$ cat src/rtl/hazard_pkg.sv
// Shared constants and the forwarding-select helper for the pipeline hazard unit.
package hazard_pkg;

    localparam logic [1:0] FW_RF  = 2'b00;
    localparam logic [1:0] FW_WB  = 2'b01;
    localparam logic [1:0] FW_MEM = 2'b10;

    localparam logic [1:0] WB_SEL_LOAD = 2'b01;

    // Memory-stage result is younger than Writeback, so it is checked first.
    function automatic logic [1:0] fw_select(
        input logic       wen_m,
        input logic [4:0] rd_m,
        input logic       wen_w,
        input logic [4:0] rd_w,
        input logic [4:0] rs
    );
        logic [1:0] sel;
        sel = FW_RF;
        if (wen_m && (rd_m != 5'd0) && (rd_m == rs)) begin
            sel = FW_MEM;
        end else if (wen_w && (rd_w != 5'd0) && (rd_w == rs)) begin
            sel = FW_WB;
        end
        return sel;
    endfunction

endpackage

$ cat src/rtl/hazard_perf_cnt.sv
// Saturating event counter; holds at all-ones instead of wrapping.
module hazard_perf_cnt #(
    parameter int W = 32
) (
    input  logic         clk,
    input  logic         rst_n,
    input  logic         inc_i,
    output logic [W-1:0] cnt_o
);

    logic [W-1:0] cnt_q;
    logic [W-1:0] cnt_d;

    always_comb begin
        cnt_d = cnt_q;
        if (inc_i && (cnt_q != {W{1'b1}})) begin
            cnt_d = cnt_q + W'(1);
        end
    end

    always_ff @(posedge clk or negedge rst_n) begin
        if (!rst_n) begin
            cnt_q <= '0;
        end else begin
            cnt_q <= cnt_d;
        end
    end

    assign cnt_o = cnt_q;

endmodule

$ cat src/rtl/hazard_unit.sv
// Forwarding, load-use stall and branch flush control for a 5-stage pipeline.
// Performance counters are built only when HAZARD_PERF_CNT_EN is defined.
module hazard_unit
    import hazard_pkg::*;
#(
    parameter int CNT_W = 32
) (
    input  logic             clk,
    input  logic             rst_n,
    input  logic [4:0]       rs1D,
    input  logic [4:0]       rs2D,
    input  logic [4:0]       rs1E,
    input  logic [4:0]       rs2E,
    input  logic [4:0]       rdE,
    input  logic [4:0]       rdM,
    input  logic [4:0]       rdW,
    input  logic [1:0]       writebackE,
    input  logic             wen_rfM,
    input  logic             wen_rfW,
    input  logic             en_branch,
    output logic [1:0]       fw_AE,
    output logic [1:0]       fw_BE,
    output logic             STALLPCF,
    output logic             STALLD,
    output logic             FLUSHD,
    output logic             FLUSHE,
    output logic [CNT_W-1:0] stall_cnt,
    output logic [CNT_W-1:0] flush_cnt
);

    logic       lwstall;
    logic [1:0] perf_evt;

    assign fw_AE = fw_select(wen_rfM, rdM, wen_rfW, rdW, rs1E);
    assign fw_BE = fw_select(wen_rfM, rdM, wen_rfW, rdW, rs2E);

    // A load in Execute cannot forward to Decode in time; hold Fetch/Decode one cycle.
    assign lwstall = (writebackE == WB_SEL_LOAD) && (rdE != 5'd0)
                  && ((rdE == rs1D) || (rdE == rs2D));

    assign STALLPCF = lwstall;
    assign STALLD   = lwstall;
    assign FLUSHD   = en_branch;
    assign FLUSHE   = lwstall | en_branch;

    assign perf_evt = {FLUSHD | FLUSHE, lwstall};

`ifdef HAZARD_PERF_CNT_EN
    logic [1:0][CNT_W-1:0] perf_cnt;
    genvar gi;

    for (gi = 0; gi < 2; gi++) begin : g_cnt
        hazard_perf_cnt #(
            .W(CNT_W)
        ) u_cnt (
            .clk   (clk),
            .rst_n (rst_n),
            .inc_i (perf_evt[gi]),
            .cnt_o (perf_cnt[gi])
        );
    end

    assign stall_cnt = perf_cnt[0];
    assign flush_cnt = perf_cnt[1];
`else
    logic unused_perf;

    assign stall_cnt   = '0;
    assign flush_cnt   = '0;
    assign unused_perf = &{1'b0, clk, rst_n, perf_evt};
`endif

endmodule

$ cat config.mk
export PLATFORM = asap7
export DESIGN_NAME = hazard_unit
export DESIGN_NICKNAME = d
export VERILOG_FILES = /design/src/rtl/hazard_pkg.sv /design/src/rtl/hazard_perf_cnt.sv /design/src/rtl/hazard_unit.sv
export SDC_FILE = /design/constraint.sdc
export NUM_CORES = 1
export LEC_CHECK = 0
export CAP_MARGIN = 10
export CORE_UTILIZATION = 40
export CORNER = TC
export DETAILED_ROUTE_END_ITERATION = 6
export DONT_BUFFER_PORTS = 1
export SYNTH_ARGS = -nofsm -noshare
export SYNTH_HDL_FRONTEND = slang
export SYNTH_HIERARCHICAL = 1
export SYNTH_MINIMUM_KEEP_SIZE = 0
export SYNTH_SLANG_ARGS = --single-unit
$ cat constraint.sdc
# times in ps, capacitances in fF
create_clock -name vclk -period 190
set_clock_uncertainty 15 [all_clocks]
set_input_delay 38 -clock vclk [all_inputs]
set_output_delay 38 -clock vclk [all_outputs]
set_load 3 [all_outputs]
==> results of run 1 <==
[cell type report]
type | instances | area, um^2 | area share
tie | 64 | 2.799 | 0.2507
tap | 38 | 1.108 | 0.09922
inverter | 3 | 0.1312 | 0.01175
multi-input combinational | 48 | 6.984 | 0.6253
timing repair buffer | 1 | 0.1458 | 0.01305
[layer usage]
| metal | vias up | routed length [um] |
|---|---|---|
| M7 | - | 0 |
| M6 | 0 | 0 |
| M5 | 0 | 41 |
| M4 | 53 | 70 |
| M3 | 126 | 78 |
| M2 | 267 | 50 |
| M1 | 244 | - |
[placed cells by master, fill, tap and decap left out]
master	count
TIELOx1	64
XNOR2x2	28
OA21x2	3
AND5x1	3
INVx1	3
OR4x1	2
NAND2x1	2
AND4x1	2
AND4x2	2
XNOR2x1	2
AND5x2	1
OR5x1	1
AND3x1	1
OR2x6	1
BUFx6f	1
[what timing repair did]
| action | 4_1_cts | 5_1_grt |
|---|---|---|
| setup buffers | 0 | 0 |
| pin swaps | 5 | 0 |
| gates cloned | 0 | 0 |
| resized for setup | 2 | 0 |
| setup endpoints to repair | 7 | 7 |
| hold buffers | 0 | 0 |
[final timing paths]
check / slack (ps) / to / startpoint
setup / recovery: -21 / fw_BE[0] / rdM[0]
hold / removal: 61 / FLUSHD / en_branch
[worst max-delay path, cell delays in order]
cell and delay (ps):
OR4x1 36, OA21x2 28, NAND2x1 15, AND4x2 42
[metrics by stage]
stage | TNS (ps) | instance area (um^2) | utilization | hold slack [ps]
4_1_cts | -98.34 | 11.17 | 0.4032 | 61.07
6_report | -92.55 | 11.17 | 0.4032 | 61.08
3_5_place_dp | -104.3 | 11.11 | 0.4011 | 61.07
2_1_floorplan | -82.51 | 14.74 | - | 79.55
5_1_grt | -112.5 | 11.17 | 0.4032 | 61.05
3_3_place_gp | -103.8 | 11.11 | 0.4011 | 61.07
[cell families after synthesis]
kind of cell    after synthesis  synth area share
compound gates                3           0.02564
xor+xnor                     30            0.4054
buf+inv                      69            0.4139
other cells                   1          0.003663
simple gates                 15            0.1514
[where the power goes]
part	internal (mW)	switching (mW)	leakage [nW]	total, mW
Clock	0	0	0	0
Sequential	0	0	0	0
Combinational	0.0269	0.0341	5.88	0.0610
Total	0.0269	0.0341	5.88	0.0610
==> metrics.yaml, run 1 <==
cells_and_area:
  diodes: 0
  register_area_um2: 0
  numSequentialCells: 0
  n_fill_cell: 149
  area_delta_synth_final_pct: -6.471
  drive_gt1_frac: 0.3103
  num-clock-buffers: 0
  fin_nets: 160
  final_cell_count_no_fill: 154
worst_setup_path:
  cp.arrival_ps: 158
  criticalPathCategory: "in2out"
  startpoint_type: "primary input"
  crit_required_ps: 137
  crit_fanout: 3
  end_kind: "primary output"
die:
  fp.dieH_um: 7.463
  start_util: 0.4311
  die_w_um: 7.463
  core-area_um2: 27.70
  num_io_pins: 114
  num_rows: 19
  die-area_um2: 55.70
drt:
  initialDrtViolationCount: 4
  ant_nets: 0
  via_per_inst: 4.481
  drt_pre_antenna_iters: 2
  wirelength_um: 240
  dr_total_vias: 690
  wl_per_cell_um: 1.558
  drcViolationCount: 0
placed_design:
  placed_cells: 154
  dpl_worst_slack_ps: -22.29
  port_buffers: 0
  routabilityCongestion: 0.5324
  hpwl_um: 240.3
yosys:
  synth_area_leaders: "BUFx2 (40%), XNOR2x2 (38%), AND4x1 (3.4%)"
  syn_area_per_cell_um2: 0.1012
  ys.warnings.count: 32
  synth_top_area_share: 0.4029
  synthCells: 118
  yosysSeqAreaShare: 0
  synth_cell_types: 14
  synth_common_cells: "BUFx2 (66), XNOR2x2 (28), AND4x1 (4)"
  yosysMostFrequentCell: "BUFx2"
  synth_top_cell_by_area: "BUFx2"
  syn-cell-area_um2: 11.94
run_status:
  outcome: "finished with violations"
  violations: "negative setup slack"
grt:
  track_usage: 0.04764
  grt_pass1_vias: 812
  gr-max-usage-layer: "M2"
  grt_max_degree: 4
  grt_pass1_wl_um: 357
  m2_usage: 0.06812
  overflow: 0
  grt_use_m3: 0.06799
  m4_usage: 0.06594
sta:
  min_period_ps: 211.3
  setup_ws_ps: -21.30
  maxSlewViolCount: 0
  relSlewSlack: 0.9001
  hold_viol: 0
  final-setup-viol-count: 7
  fmax_ghz: 4.733
  finalCritPeriodShare: 1.112
  rsz0062_at_grt: "true"
  worst_pin_slew_ps: 31.98
hold_path:
  hold_depth: 0
  min_path_type: "in2out"
power_and_ir_drop:
  p_leak_nw: 5.883
  peakVddDrop_uv: 1686
  total_power_mw: 0.06103
  power_density_nw_per_um2: 5464
run:
  max_cap_viol_count: 0
No activity file was read; power rests on OpenSTA's default activity.
==> run 2, diff against run 1 <==
--- a/config.mk
+++ b/config.mk
@@ -10,6 +10,7 @@
 export CORNER = TC
 export DETAILED_ROUTE_END_ITERATION = 6
 export DONT_BUFFER_PORTS = 1
+export PLACE_DENSITY = 0.56
 export SYNTH_ARGS = -nofsm -noshare
 export SYNTH_HDL_FRONTEND = slang
 export SYNTH_HIERARCHICAL = 1
==> constraint.sdc (replaced) <==
# times in ps, capacitances in fF
create_clock -name vclk -period 190
set_clock_uncertainty 15 [all_clocks]
set_input_delay 38 -clock vclk [all_inputs]
set_output_delay 38 -clock vclk [all_outputs]
set_load 10 [all_outputs]
==> metrics.yaml, run 2 (same netlist as run 1, synthesis figures left out) <==
drt:
  dr_wl_m3_um: 94
  initialDrtViolationCount: 5
  ant_nets: 0
  via_per_inst: 4.545
  dr_total_vias: 709
  wl_m4_um: 72
  wirelength_um: 264
  wl_per_cell_um: 1.692
  drcViolationCount: 0
  drt-m2-wl_um: 57
  drt_pre_antenna_iters: 2
worst_setup_path:
  crit_family: "simple AND/OR/NAND/NOR gates"
  cp_num_buf_inv: 0
  crit_fanout: 3
  critPathLaunch: "rdM[0]"
  slowest_delay_ps: 58
  cp_cell_sequence: "OR4x1 > OA21x2 > NAND2x1 > AND4x2"
  startpoint_type: "primary input"
  cp.depth: 4
  end_kind: "primary output"
  cp.arrival_ps: 175
  criticalPathCategory: "in2out"
  slowest_stage: "AND4x2"
  crit_required_ps: 137
grt:
  grt_pass1_wl_um: 385
  track_usage: 0.05142
  grt_max_degree: 4
  overflow: 0
  grt_pass1_vias: 827
sta:
  worst_pin_slew_ps: 22.98
  final-setup-viol-count: 7
  setup_ws_ps: -38.19
  min_period_ps: 228.2
  finalCritPeriodShare: 1.201
  hold_viol: 0
  rsz0062_at_grt: "true"
  maxSlewViolCount: 0
  relSlewSlack: 0.9282
  fmax_ghz: 4.382
cells_and_area:
  drive_gt1_frac: 0.3559
  n_fill_cell: 151
  final_cell_count_no_fill: 156
  diodes: 0
  fin_nets: 162
  numSequentialCells: 0
  area_delta_synth_final_pct: -0.1223
  mostFrequentLayoutCells: "TIELOx1 (64), XNOR2x2 (28), OA21x2 (3), AND5x2 (3)"
  register_area_um2: 0
  num-clock-buffers: 0
  multi_input_area_um2: 7.334
  final_common_cell: "TIELOx1"
die:
  start_util: 0.4311
  fp.dieH_um: 7.463
  die_w_um: 7.463
  num_io_pins: 114
  core-area_um2: 27.70
  die-area_um2: 55.70
  num_rows: 19
hold_path:
  hp-start: "en_branch"
  min_to: "FLUSHD"
  min_path_type: "in2out"
  hold_depth: 0
placed_design:
  port_buffers: 0
  hpwl_um: 251.3
  routabilityCongestion: 0.5433
  placed_cells: 156
run_status:
  violations: "negative setup slack"
  outcome: "finished with violations"
run:
  max_cap_viol_count: 0
power_and_ir_drop:
  power_density_nw_per_um2: 10440
  peakVddDrop_uv: 3742
  p_leak_nw: 7.203
  total_power_mw: 0.1245
clock_tree:
  hold_buffers: 0
run 2: cell types whose count changed in the layout (fill, tap and decap cells not counted), sizes merged:
cell  delta
BUF      +2
run 2: timing repair:
| action | CTS | global route |
|---|---|---|
| hold endpoints to repair | 0 | 0 |
| resized for setup | 8 | 1 |
| setup buffers | 0 | 1 |
| endpoints found under the setup margin | 7 | 7 |
| pin swaps | 7 | 2 |
run 2: report_power, final:
part | switching, mW | leakage (nW) | internal [mW]
Sequential | 0 | 0 | 0
Combinational | 0.0966 | 7.20 | 0.0279
Clock | 0 | 0 | 0
run 2: layout make-up:
class                           instances  area share
Tie cell                               64      0.2347
Inverter                                3     0.02078
Timing Repair Buffer                    3     0.03667
Multi-Input combinational cell         48      0.6149
Tap cell                               38     0.09291
run 2: layer usage:
layer,GRT usage,part of all wire,vias to the layer above
M7,0,0,-
M1,-,-,249
M2,0.06555,0.22,270
M5,0.04213,0.15,0
M4,0.07246,0.27,55
M3,0.08237,0.36,135
M6,0,0,0
run 2: through the flow:
step	utilization	setup slack, ps	cell area [um^2]	hold slack [ps]	TNS (ps)
after CTS	0.4242	-38.30	11.75	61.26	-189.1
after global routing	0.4305	-41.18	11.93	61.39	-206.4
after global placement	0.4095	-38.69	11.34	61.26	-218.8
after floorplan	-	-53.05	14.80	85.42	-213.5
after detailed placement	0.4095	-39.03	11.34	61.26	-218.4
final	0.4305	-38.19	11.93	61.25	-187.6
run 2: worst max path at each step:
stage               end  slack (ps)
6_report       fw_BE[0]         -38
2_1_floorplan  STALLPCF         -53
3_3_place_gp   fw_BE[0]         -39
5_1_grt        fw_BE[0]         -41
3_5_place_dp   fw_BE[0]         -39
4_1_cts        fw_BE[0]         -38
